--- src/rtl/frame_pkg.sv ---
// Shared definitions for the frame sequencer: state encoding, CRC-8 constants
// and default frame/watchdog sizing.
package frame_pkg;

    localparam int FRAME_LEN_DEF   = 16;
    localparam int TIMEOUT_CYC_DEF = 5000000;

    // CRC-8 as implemented by the external engine (non-reflected, no final xor)
    localparam logic [7:0] CRC8_POLY = 8'h07;
    localparam logic [7:0] CRC8_INIT = 8'h00;

    typedef logic [3:0] state_t;

    localparam state_t ST_IDLE     = 4'd0;
    localparam state_t ST_CLR      = 4'd1;
    localparam state_t ST_WAIT_RX  = 4'd2;
    localparam state_t ST_ISSUE    = 4'd3;
    localparam state_t ST_WAIT_HI  = 4'd4;
    localparam state_t ST_WAIT_LO  = 4'd5;
    localparam state_t ST_CRC_SEND = 4'd6;
    localparam state_t ST_CRC_HI   = 4'd7;
    localparam state_t ST_CRC_LO   = 4'd8;
    localparam state_t ST_DONE     = 4'd9;

    // States in which the sequencer is blocked on an external party
    function automatic logic is_wait_state(input state_t s);
        return (s == ST_WAIT_RX) || (s == ST_WAIT_HI) || (s == ST_WAIT_LO) ||
               (s == ST_CRC_HI)  || (s == ST_CRC_LO);
    endfunction

endpackage

--- src/rtl/frame_tx_ctrl_busy_handshake.sv ---
// Two-phase sender handshake tracker: first sees tx_busy rise, then fall.
// Shared by the payload (WAIT_HI/WAIT_LO) and trailer (CRC_HI/CRC_LO) paths.
module busy_handshake (
    input  logic track_hi,
    input  logic track_lo,
    input  logic tx_busy,
    output logic seen_rise,
    output logic seen_fall
);

    assign seen_rise = track_hi &  tx_busy;
    assign seen_fall = track_lo & ~tx_busy;

endmodule

--- src/rtl/frame_tx_ctrl.sv ---
// Frame sequencer: forwards FRAME_LEN UART bytes to the inter-FPGA sender and
// appends the CRC-8 trailer. Define FRAME_TX_CTRL_TIMEOUT_EN for the watchdog.
module frame_tx_ctrl
    import frame_pkg::*;
#(
    parameter int FRAME_LEN   = FRAME_LEN_DEF,
    parameter int TIMEOUT_CYC = TIMEOUT_CYC_DEF
) (
    input  logic       clk,
    input  logic       reset,
    input  logic       start,
    input  logic [7:0] rx_data,
    input  logic       rx_ready,
    output logic       rx_clear,
    output logic [7:0] tx_data,
    output logic       tx_send,
    input  logic       tx_busy,
    output logic       crc_clr,
    output logic       crc_en,
    input  logic [7:0] crc_in,
    output logic       busy,
    output logic       done,
    output logic       err_timeout,
    output logic [7:0] byte_count
);

    state_t     state;
    state_t     state_next;
    logic [7:0] tx_data_q;
    logic       seen_rise;
    logic       seen_fall;
    logic       timeout_hit;
    logic       more_bytes;

    busy_handshake u_handshake (
        .track_hi  ((state == ST_WAIT_HI) || (state == ST_CRC_HI)),
        .track_lo  ((state == ST_WAIT_LO) || (state == ST_CRC_LO)),
        .tx_busy   (tx_busy),
        .seen_rise (seen_rise),
        .seen_fall (seen_fall)
    );

    assign more_bytes = byte_count < 8'(FRAME_LEN);

`ifdef FRAME_TX_CTRL_TIMEOUT_EN
    localparam int WD_W = (TIMEOUT_CYC > 1) ? $clog2(TIMEOUT_CYC) : 1;

    logic [WD_W-1:0] wd_cnt;

    assign timeout_hit = is_wait_state(state) && (wd_cnt == WD_W'(TIMEOUT_CYC - 1));

    always_ff @(posedge clk) begin
        if (reset) begin
            wd_cnt <= '0;
        end else if (state_next != state) begin
            wd_cnt <= '0;
        end else if (is_wait_state(state)) begin
            wd_cnt <= wd_cnt + 1'b1;
        end
    end
`else
    // Without the watchdog the timeout length has no effect
    logic unused_timeout_cfg;
    assign unused_timeout_cfg = (TIMEOUT_CYC != 0);
    assign timeout_hit        = 1'b0;
`endif

    always_comb begin
        // NOTE: default first so every path assigns state_next (no latch)
        state_next = state;
        case (state)
            ST_IDLE:     if (start)     state_next = ST_CLR;
            ST_CLR:                     state_next = ST_WAIT_RX;
            ST_WAIT_RX:  if (rx_ready)  state_next = ST_ISSUE;
            ST_ISSUE:                   state_next = ST_WAIT_HI;
            ST_WAIT_HI:  if (seen_rise) state_next = ST_WAIT_LO;
            ST_WAIT_LO:  if (seen_fall) state_next = more_bytes ? ST_WAIT_RX : ST_CRC_SEND;
            ST_CRC_SEND:                state_next = ST_CRC_HI;
            ST_CRC_HI:   if (seen_rise) state_next = ST_CRC_LO;
            ST_CRC_LO:   if (seen_fall) state_next = ST_DONE;
            ST_DONE:                    state_next = ST_IDLE;
            default:                    state_next = ST_IDLE;
        endcase
        if (timeout_hit) begin
            state_next = ST_IDLE;
        end
    end

    // NOTE: sequential state uses non-blocking assignments only
    always_ff @(posedge clk) begin
        if (reset) begin
            state      <= ST_IDLE;
            tx_data_q  <= 8'h00;
            byte_count <= 8'h00;
        end else begin
            state <= state_next;
            if (state_next == ST_ISSUE) begin
                tx_data_q <= rx_data;
            end else if (state == ST_CRC_SEND) begin
                tx_data_q <= crc_in;
            end
            // byte_count survives IDLE and aborts; only CLR restarts it
            if (state == ST_CLR) begin
                byte_count <= 8'h00;
            end else if (state == ST_ISSUE) begin
                byte_count <= byte_count + 8'd1;
            end
        end
    end

    // Trailer byte is taken straight from the engine while CRC_SEND is active
    assign tx_data = (state == ST_CRC_SEND) ? crc_in : tx_data_q;

    // Strobes are masked while reset is held so none leaks out of a reset cycle
    assign tx_send     = ~reset & ((state == ST_ISSUE) || (state == ST_CRC_SEND));
    assign crc_en      = ~reset & (state == ST_ISSUE);
    assign rx_clear    = ~reset & (state == ST_ISSUE);
    assign crc_clr     = ~reset & (state == ST_CLR);
    assign done        = ~reset & (state == ST_DONE);
    assign err_timeout = ~reset & timeout_hit;
    assign busy        = ~reset & (state != ST_IDLE);

endmodule

--- config.mk ---
export PLATFORM = asap7
export DESIGN_NAME = frame_tx_ctrl
export DESIGN_NICKNAME = d
export VERILOG_FILES = /design/src/rtl/frame_pkg.sv /design/src/rtl/frame_tx_ctrl_busy_handshake.sv /design/src/rtl/frame_tx_ctrl.sv
export SDC_FILE = /design/constraint.sdc
export NUM_CORES = 1
export LEC_CHECK = 0
export BUFFER_PORTS_ARGS = -buffer_cell BUFx2_ASAP7_75t_R
export CAP_MARGIN = 10
export CORE_ASPECT_RATIO = 1.4
export CORE_MARGIN = 1
export CORE_UTILIZATION = 58
export CORNER = TC
export CTS_BUF_LIST = BUFx4_ASAP7_75t_R
export DETAILED_ROUTE_END_ITERATION = 7
export PLACE_DENSITY_LB_ADDON = 0.15
export SLEW_MARGIN = 10
export SYNTH_ARGS = -nofsm -noshare
export SYNTH_HDL_FRONTEND = slang
export SYNTH_SLANG_ARGS = --single-unit
--- constraint.sdc ---
# times in ps, capacitances in fF
create_clock -name clk -period 600 [get_ports clk]
set_input_delay 180 -clock clk [delete_from_list [all_inputs] [get_ports clk]]
set_output_delay 180 -clock clk [all_outputs]
set_load 1 [all_outputs]
==> run metrics, run 1 <==
run status=finished, final reports clean; IO buf count=42; Clock Skews=2.90 ps; Post-synth ARST share=0; Seq cells post-synth=20; distinct cell type count of the synthesized netlist=34; IO Pins=44; Mean Syn Cell Area=0.122 um^2; initial core utilization=0.604; clock insertion delay at the later pin of the skew report=52 ps; pin slew with the least headroom to its limit=113 ps; clock transition at the register clock pins on the worst setup and hold paths after CTS=24 ps; GRT Residual Overflow=0; Comb power frac=0.234; worst-path cell with the longest stage delay=DFFHQNx1_ASAP7_75t_R; Fin Hold WS=75.1 ps; crit path time final=537 ps; final count of negative-setup-slack endpoints=0; total of warnings raised by yosys=1; smallest setup slack after layout=63.1 ps; clk buf depth=2; Final HPWL DP=317 um; final hold violation count=0; cts repair resizes=0; share of Yosys cell area claimed by the top area cell type=0.314; ratio of final minimum period to clock period=0.895; area of the die=59.0 um^2; number of nets in the layout=210; minimum setup slack after placement=106 ps; maximum vdd ir drop=1.65 mV; fraction of the yosys area taken by sequential cells=0.314; required time of the critical path=420 ps; leakage power of the design=20.7 nW; detailed-route via count=1,540; class of the tightest hold or removal check=flip-flop to flip-flop; length of the first detailed-routing pass in iterations=4; top cells by area, synth=DFFHQNx1_ASAP7_75t_R 31%, AO21x1_ASAP7_75t_R 7.1%, AND3x1_ASAP7_75t_R 6.6%; Critical path buffers and inverters=1; Worst Setup Path Type=flip-flop to output port; fmax=1.86 GHz; DR DRC count=0; die height=8.70 um; Iter 0 DRT Violations=34; clock tree from TritonCTS=done; via count of the first global-routing pass=1,521; CTS Buf Count=3; Overall Global Routing Usage=0.0840; detail-routed via count per cell=6.53; routed length per instance=1.66 um; layout cell share with drive strength beyond 1=0.410; WP data arrival=357 ps; die width=6.78 um; final routed wirelength across all metal layers=391 um; Internal Power=0.0000622 W; deepest level of the CTS H-tree=1; first-pass GRT wire length=642 um; Syn Inst Count=153; antenna-violating nets left=0; portion of total power attributed to the clock network=0.254; Post-Synthesis Net Count=174; final weighted congestion of routability-driven global placement=0.523; max-slew violation count=0; most instantiated flip-flop cell in the synthesis netlist=DFFHQNx1_ASAP7_75t_R; sw frac=0.287; maximum fanout along the worst path=16; number of buffers added to fix hold violations after cts=0; total inserted antenna cells=0; switching pwr=0.0000250 W; number of core rows=24; total standard cell area after synthesis=18.6 um^2; growth of design area from synthesis to finish=19.4%; Slew HR=0.647; number of sinks driven by the clock tree=20; Sequential Power Share=0.512; power density cells=3930 mW/mm^2; capturing element type of the critical path=output port; RSZ-0062 raised after global routing=false; Fin Setup TNS=0 ps; pin count of the biggest net entering global routing=17; post-CTS repair timing setup buffer count=0; chain of cells forming the critical path=NOR2x1 -> NAND2x1 -> OA21x2 -> BUFx2; Yosys top cell by area=DFFHQNx1_ASAP7_75t_R; max cap viols=0; Top Family by Delay on Critical Path=simple AND/OR/NAND/NOR gates; worst stage delay on the critical path=98 ps; cell at the root of the clock tree=BUFx4_ASAP7_75t_R; startpoint class of the critical path=flip-flop; Floorplan Core Area=30.8 um^2
[synth_stat cells, types with 3 or more instances]
library cell / number
AND2x2_ASAP7_75t_R: 5
AND3x1_ASAP7_75t_R: 14
AND4x1_ASAP7_75t_R: 3
AO21x1_ASAP7_75t_R: 15
AO221x1_ASAP7_75t_R: 7
AOI21x1_ASAP7_75t_R: 3
BUFx2_ASAP7_75t_R: 4
BUFx3_ASAP7_75t_R: 3
DFFHQNx1_ASAP7_75t_R: 20
INVx1_ASAP7_75t_R: 23
NAND2x1_ASAP7_75t_R: 4
NOR2x1_ASAP7_75t_R: 6
OA211x2_ASAP7_75t_R: 10
OR3x1_ASAP7_75t_R: 6
OR4x1_ASAP7_75t_R: 6
[final cells by class]
cell class	instances	area, um^2
sequential	20	5.83
tie	1	0.0437
fill	183	8.60
clock inverter	1	0.0583
multi-input combinational	96	10.3
clock buffer	3	0.306
timing repair buffer	42	3.06
inverter	25	1.17
tap	48	1.40
[logic make-up after synthesis]
logic type / after synthesis / share of synthesized area
AO/OA/AOI/OAI: 44 / 0.282
other: 1 / 0.00235
XOR/XNOR: 1 / 0.00863
AND/OR/NAND/NOR: 51 / 0.265
flip-flops: 20 / 0.314
buffers and inverters: 36 / 0.129
[metrics by stage]
step | cell area, um^2 | utilization | power [W] | cells
after floorplan | 18.6 | - | 0.0000628 | 153
after global placement | 21.8 | 0.709 | 0.0000664 | 232
after detailed placement | 21.8 | 0.709 | 0.0000666 | 232
after CTS | 22.2 | 0.721 | 0.0000876 | 236
after global routing | 22.2 | 0.721 | 0.0000897 | 236
final | 22.2 | 0.721 | 0.0000872 | 236
[power groups by stage]
stage               sequential [W]  combinational [W]  clock [W]
finish                   0.0000447          0.0000204  0.0000222
global route             0.0000448          0.0000213  0.0000236
CTS                      0.0000446          0.0000204  0.0000226
detailed placement       0.0000463          0.0000203          0
global placement         0.0000463          0.0000201          0
floorplan                0.0000447          0.0000182          0
[sequential cells by signal, summed over array words and instances (netlist names)]
name,cells
byte_count,8
tx_data_q,8
state,4
[layer usage]
layer / vias up / wire length, um / global-route usage
M6: 0 / 0 / 0
M2: 802 / 121 / 0.154
M3: 100 / 205 / 0.180
M5: 0 / 22 / 0.0345
M1: 612 / - / -
M7: - / 0 / 0
M4: 26 / 41 / 0.0375
[final timing paths]
kind | cells after the start | slack [ps] | end | from
worst max-delay path | 4 | 63 | tx_data[7] | state[2]
worst min-delay path | 2 | 75 | byte_count[0] | byte_count[0]
worst max register to register | 4 | 272 | tx_data_q[5] | state[2]
worst min register to register | 2 | 75 | byte_count[0] | byte_count[0]
[worst min-delay path: cells and delay by family, from the launching register on]
| family | cells | cell delay [ps] |
|---|---|---|
| flops | 1 | 60 |
| compound gates | 2 | 31 |
[layout by cell type (no fill, tap or decap)]
cell	instances
BUFx2_ASAP7_75t_R	42
INVx1_ASAP7_75t_R	23
DFFHQNx1_ASAP7_75t_R	20
AO21x1_ASAP7_75t_R	15
AND3x1_ASAP7_75t_R	14
OA211x2_ASAP7_75t_R	10
AO221x1_ASAP7_75t_R	7
NOR2x1_ASAP7_75t_R	6
OR3x1_ASAP7_75t_R	6
OR4x1_ASAP7_75t_R	6
AND2x2_ASAP7_75t_R	5
NAND2x1_ASAP7_75t_R	4
AOI21x1_ASAP7_75t_R	3
AND4x1_ASAP7_75t_R	3
BUFx4_ASAP7_75t_R	3
OA21x2_ASAP7_75t_R	2
INVx2_ASAP7_75t_R	2
AO21x2_ASAP7_75t_R	2
OR2x2_ASAP7_75t_R	2
AO31x2_ASAP7_75t_R	2
AND2x4_ASAP7_75t_R	1
INVx5_ASAP7_75t_R	1
OR5x1_ASAP7_75t_R	1
OA31x2_ASAP7_75t_R	1
AND5x2_ASAP7_75t_R	1
AND5x1_ASAP7_75t_R	1
OAI21x1_ASAP7_75t_R	1
XNOR2x2_ASAP7_75t_R	1
AO222x2_ASAP7_75t_R	1
AND3x2_ASAP7_75t_R	1
TIELOx1_ASAP7_75t_R	1
Note: power is estimated with default switching activity, not from simulation.
==> run 2, diff against run 1 <==
CORE_UTILIZATION = 57   (was 58)
GPL_TIMING_DRIVEN = 0   (was default)
SYNTH_HIERARCHICAL = 1   (was default)
SYNTH_MINIMUM_KEEP_SIZE = 0   (was default)
==> run 2 against run 1 <==
Effect of this change: sequential cell count is the same; first-iteration DRC count shrank 38%; clock power is essentially flat; global-route usage shrank 0.72 points; wire length shrank 9.7%; die area shrank 3.2%; power shrank 2.1%; utilization grew 4.9 points; cell area is the same; combinational power is essentially flat; worst setup slack gained 34 ps.
==> run metrics, run 2 <==
Top Family by Delay on Critical Path=buffers and inverters; total standard cell area after synthesis=17.5 um^2; maximum fanout along the worst path=10; largest registers ranked by flip-flop count=byte_count x8, tx_data_q x8, state x4; Overall Global Routing Usage=0.0769; startpoint class of the critical path=input port; DR DRC count=0; power density cells=3850 mW/mm^2; detailed-route via count=1,401; fmax=1.99 GHz; smallest setup slack after layout=97.1 ps; Comb power frac=0.238; Floorplan Core Area=28.8 um^2; Slew HR=0.767; Worst Setup Path Type=input port to output port; commonest cells after routing, fill and taps aside=49 x BUFx2_ASAP7_75t_R, 29 x OA21x2_ASAP7_75t_R, 20 x DFFHQNx1_ASAP7_75t_R, 14 x INVx1_ASAP7_75t_R, 12 x NAND2x1_ASAP7_75t_R; most instantiated flip-flop cell in the synthesis netlist=DFFHQNx1_ASAP7_75t_R; routed length per instance=1.48 um; Seq cells post-synth=20; Mean Syn Cell Area=0.118 um^2; post-CTS repair timing setup buffer count=0; capturing element type of the critical path=output port; growth of design area from synthesis to finish=26.9%; total of warnings raised by yosys=33; ratio of final minimum period to clock period=0.838; sw frac=0.266; Iter 0 DRT Violations=21; via count of the first global-routing pass=1,339; first-pass GRT wire length=572 um; CP dominant cell by count=BUFx2_ASAP7_75t_R; Post-Synthesis Net Count=169; cell at the root of the clock tree=BUFx4_ASAP7_75t_R; chain of cells forming the critical path=BUFx2 -> INVx1 -> BUFx2 -> AND4x1 -> BUFx2; share of Yosys cell area claimed by the top area cell type=0.334; portion of total power attributed to the clock network=0.263; top cells by count, synth=29 x OA21x2_ASAP7_75t_R, 20 x DFFHQNx1_ASAP7_75t_R, 14 x INVx1_ASAP7_75t_R, 12 x NAND2x1_ASAP7_75t_R, 10 x AND2x2_ASAP7_75t_R; Final HPWL DP=288 um; distinct cell type count of the synthesized netlist=25; final hold violation count=0; length of the first detailed-routing pass in iterations=3; detail-routed via count per cell=5.86; leakage power of the design=23.0 nW; max cap viols=0; leading cell type in the layout, fill and taps excluded=BUFx2_ASAP7_75t_R; total inserted antenna cells=0; most numerous cell in the Yosys netlist=OA21x2_ASAP7_75t_R; Fin Setup TNS=0 ps; fraction of the yosys area taken by sequential cells=0.334; clk buf depth=2; total M3 wirelength after detailed routing=177 um; number of buffers added to fix hold violations after cts=0; Syn Inst Count=148; cell area after layout=22.2 um^2; standard cell area after detailed placement=21.8 um^2; IO Pins=44; Clock Skews=2.53 ps; Yosys top cell by area=DFFHQNx1_ASAP7_75t_R; clock tree from TritonCTS=done; Internal Power=0.0000626 W; die height=8.55 um; die width=6.68 um; worst-path cell with the longest stage delay=BUFx2_ASAP7_75t_R; required time of the critical path=420 ps; Sequential Power Share=0.499; max-slew violation count=0; top cells by area, synth=DFFHQNx1_ASAP7_75t_R 33%, OA21x2_ASAP7_75t_R 17%, NAND2x1_ASAP7_75t_R 6.0%; minimum setup slack after placement=98.6 ps; GRT Residual Overflow=0; crit path time final=503 ps; Critical path buffers and inverters=4; clock insertion delay at the later pin of the skew report=52 ps; Layout Utilization=0.769; Post-synth ARST share=0; number of nets in the layout=215; fillcell total=176; IO buf count=41; final count of negative-setup-slack endpoints=0; switching pwr=0.0000227 W; antenna-violating nets left=0; final weighted congestion of routability-driven global placement=0.531; detailed-routing wirelength on M2=116 um; layout cell share with drive strength beyond 1=0.549; RSZ-0062 raised after global routing=false; area of the die=57.1 um^2; deepest level of the CTS H-tree=1; pin slew with the least headroom to its limit=74.5 ps; final routed wirelength across all metal layers=353 um; cts repair resizes=0; CTS Buf Count=3; WP data arrival=323 ps; number of core rows=23; class of the tightest hold or removal check=flip-flop to flip-flop; run status=finished, final reports clean; clock transition at the register clock pins on the worst setup and hold paths after CTS=23 ps; worst stage delay on the critical path=37 ps; pin count of the biggest net entering global routing=13; maximum vdd ir drop=2.54 mV; Fin Hold WS=69.2 ps; routed wl M4=36 um; initial core utilization=0.606; number of sinks driven by the clock tree=20
[run 2: cell count changes after synthesis, moves of 7 or more]
| cell | delta |
|---|---|
| OA211x2_ASAP7_75t_R | -8 |
| INVx1_ASAP7_75t_R | -9 |
| AO221x1_ASAP7_75t_R | -7 |
| OA21x2_ASAP7_75t_R | +27 |
| AO21x1_ASAP7_75t_R | -11 |
| NAND2x1_ASAP7_75t_R | +8 |
[run 2: final cells by class]
type	instances	area, um^2	share of cell area
Multi-Input combinational cell	99	9.89	0.445
Clock inverter	1	0.0729	0.00329
Tie cell	1	0.0437	0.00197
Timing Repair Buffer	41	2.99	0.135
Tap cell	46	1.34	0.0604
Inverter	16	0.729	0.0329
Buffer	12	0.991	0.0447
Clock buffer	3	0.306	0.0138
Sequential cell	20	5.83	0.263
[run 2: routing by layer]
metal / vias to the layer above / part of all wire / global-route usage
M7: - / 0 / 0
M6: 0 / 0 / 0
M5: 0 / 0.065 / 0.0405
M4: 23 / 0.10 / 0.0281
M3: 72 / 0.50 / 0.155
M2: 727 / 0.33 / 0.150
M1: 579 / - / -
[run 2: logic make-up after synthesis]
group	synth area share
and+or+nand+nor	0.281
AOI/OAI and AO/OA	0.256
buffers and inverters	0.0984
DFF	0.334
xor gates and xnor gates	0.0284
other	0.00250
[run 2: final timing paths]
path | slack (ps) | startpoint | depth (start not counted) | end
max | 97 | reset | 5 | crc_clr
min | 69 | byte_count[2] | 2 | byte_count[2]
max reg2reg | 282 | state[2] | 11 | state[2]
min reg2reg | 69 | byte_count[2] | 2 | byte_count[2]
[run 2: metrics by stage]
| step | power, W | std cells |
|---|---|---|
| floorplan | 0.0000593 | 148 |
| global placement | 0.0000643 | 235 |
| detailed placement | 0.0000646 | 235 |
| CTS | 0.0000858 | 239 |
| global route | 0.0000877 | 239 |
| finish | 0.0000854 | 239 |
[run 2: power groups by stage]
stage               Clock [W]  Sequential, W  Combinational [W]
floorplan                   0      0.0000442          0.0000151
global placement            0      0.0000443          0.0000200
detailed placement          0      0.0000443          0.0000203
CTS                 0.0000228      0.0000426          0.0000204
global route        0.0000238      0.0000427          0.0000212
finish              0.0000225      0.0000426          0.0000203
[run 2: worst min-delay path: stages, from the launching register on]
cell,delay [ps]
DFFHQNx1_ASAP7_75t_R,59
NAND2x1_ASAP7_75t_R,11
AND3x1_ASAP7_75t_R,16
==> run 3, diff against run 2 <==
CORE_UTILIZATION = 53   (was 57)
clock period = 490 ps   (was 600 ps; I/O delays follow)
==> run 3 against run 2 <==
Effect of this change: count of clock-buffer cells in the layout is the same; die area rose by 5.5%; combinational power grew 23%; sequential cell count unchanged; global-route usage down 0.37 points; clock power grew 25%; critical path type is now flip-flop to output port; worst hold slack better by 0.58 ps; via count is 1.9% lower; clock skew up 0.071 ps; utilization fell by 5.5 points.
==> run metrics, run 3 (synthesized netlist as in run 2, its figures left out) <==
run status=finished, final reports clean; pin count of the biggest net entering global routing=13; layout cell share with drive strength beyond 1=0.549; growth of design area from synthesis to finish=27.3%; deepest level of the CTS H-tree=1; die width=6.85 um; power density cells=4730 mW/mm^2; fmax=2.19 GHz; Sequential Power Share=0.496; DR DRC count=0; crit path time final=457 ps; smallest setup slack after layout=33.2 ps; ratio of final minimum period to clock period=0.932; Clock Skews=2.60 ps; antenna-violating nets left=0; minimum setup slack after placement=53.9 ps; maximum fanout along the worst path=10; routed length per instance=1.47 um; first-pass GRT wire length=579 um; max cap viols=0; GRT Residual Overflow=0; cell at the root of the clock tree=BUFx4_ASAP7_75t_R; detail-routed via count per cell=5.70; clock tree from TritonCTS=done; end of the worst register-to-register path=state[2]; Endpoint, Worst Hold=byte_count[2]; Worst Setup Path Type=flip-flop to output port; max-slew violation count=0; number of instances in the placed design=237; detailed-route via count=1,374; IO buf count=41; total inserted antenna cells=0; Fin Hold WS=69.8 ps; class of the tightest hold or removal check=flip-flop to flip-flop; length of the first detailed-routing pass in iterations=2; sw frac=0.271; WP data arrival=310 ps; startpoint class of the critical path=flip-flop; via count of the first global-routing pass=1,320; required time of the critical path=343 ps; Slew HR=0.771; Comb power frac=0.237; detailed-routing wirelength on M2=135 um; area of the die=60.3 um^2; final routed wirelength across all metal layers=354 um; largest registers ranked by flip-flop count=byte_count x8, tx_data_q x8, state x4; switching pwr=0.0000285 W; Overall Global Routing Usage=0.0731; Final HPWL DP=285 um; start point of the worst hold path=byte_count[2]; RSZ-0062 raised after global routing=false; commonest cells after routing, fill and taps aside=49 x BUFx2_ASAP7_75t_R, 29 x OA21x2_ASAP7_75t_R, 20 x DFFHQNx1_ASAP7_75t_R, 14 x INVx1_ASAP7_75t_R, 12 x NAND2x1_ASAP7_75t_R; clock transition at the register clock pins on the worst setup and hold paths after CTS=24 ps; Worst Reg-to-Reg Cells=11; pin slew with the least headroom to its limit=73.1 ps; Internal Power=0.0000767 W; die height=8.79 um; initial core utilization=0.561; final hold violation count=0; leading cell type in the layout, fill and taps excluded=BUFx2_ASAP7_75t_R; number of buffers added to fix hold violations after cts=0; IO Pins=44; capturing element type of the critical path=output port; CTS Buf Count=3; leakage power of the design=23.0 nW; total power draw=0.000105 W; cts repair resizes=0; Fin Setup TNS=0 ps; post-CTS repair timing setup buffer count=0; cell count of the worst hold path=2; number of sinks driven by the clock tree=20; R2R setup slack=173 ps; beginning of the worst register-to-register path=state[2]; portion of total power attributed to the clock network=0.268; post-route insts no fill=241; Floorplan Core Area=31.1 um^2; clock insertion delay at the later pin of the skew report=53 ps; clk buf depth=2; total M3 wirelength after detailed routing=170 um; final count of negative-setup-slack endpoints=0; Iter 0 DRT Violations=19; maximum vdd ir drop=1.85 mV; number of core rows=24; final weighted congestion of routability-driven global placement=0.528; routed wl M4=23 um; highest metal layer with signal wires=M5; number of nets in the layout=215
## run 3: cell counts in the layout (fill, tap and decap cells not counted)
No cell type changed its count.
## run 3: power groups by stage
stage	logic, W	registers [W]	clock network [W]
after floorplan	0.0000184	0.0000542	0
after global placement	0.0000245	0.0000542	0
after detailed placement	0.0000249	0.0000543	0
after CTS	0.0000250	0.0000522	0.0000284
after global routing	0.0000261	0.0000522	0.0000296
final	0.0000249	0.0000521	0.0000282
## run 3: per-stage QoR
step | instance area [um^2] | util
after floorplan | 17.5 | -
after global placement | 21.9 | 0.702
after detailed placement | 21.9 | 0.702
after CTS | 22.2 | 0.714
after global routing | 22.2 | 0.714
final | 22.2 | 0.714
## run 3: how the worst max path moves through the flow
stage,cells after the start,to,from,slack (ps)
2_1_floorplan,4,crc_clr,reset,84
3_5_place_dp,5,crc_clr,reset,54
3_3_place_gp,5,done,reset,56
6_report,8,tx_data[3],state[0],33
4_1_cts,8,tx_data[3],state[0],33
5_1_grt,8,tx_data[3],state[0],24
## run 3: worst max-delay path: stages (launching register included)
cell                  delay [ps]
DFFHQNx1_ASAP7_75t_R          57
BUFx6f_ASAP7_75t_R            23
INVx1_ASAP7_75t_R             20
OR4x1_ASAP7_75t_R             38
BUFx3_ASAP7_75t_R             29
BUFx3_ASAP7_75t_R             32
NAND2x1_ASAP7_75t_R           14
OA21x2_ASAP7_75t_R            24
BUFx2_ASAP7_75t_R             19
## run 3: per-layer routing
| layer | vias to the layer above | global-route usage |
|---|---|---|
| M5 | 0 | 0.0338 |
| M7 | - | 0 |
| M4 | 23 | 0.0162 |
| M1 | 578 | - |
| M3 | 66 | 0.151 |
| M2 | 707 | 0.153 |
| M6 | 0 | 0 |
## run 3: cell type report
| type | instances | area (um^2) |
|---|---|---|
| clock buffer | 3 | 0.306 |
| clock inverter | 1 | 0.0729 |
| multi-input combinational | 99 | 9.89 |
| fill | 188 | 8.89 |
| sequential | 20 | 5.83 |
| inverter | 16 | 0.729 |
| tie | 1 | 0.0437 |
| tap | 48 | 1.40 |
| timing repair buffer | 41 | 2.99 |
| buffer | 12 | 0.991 |
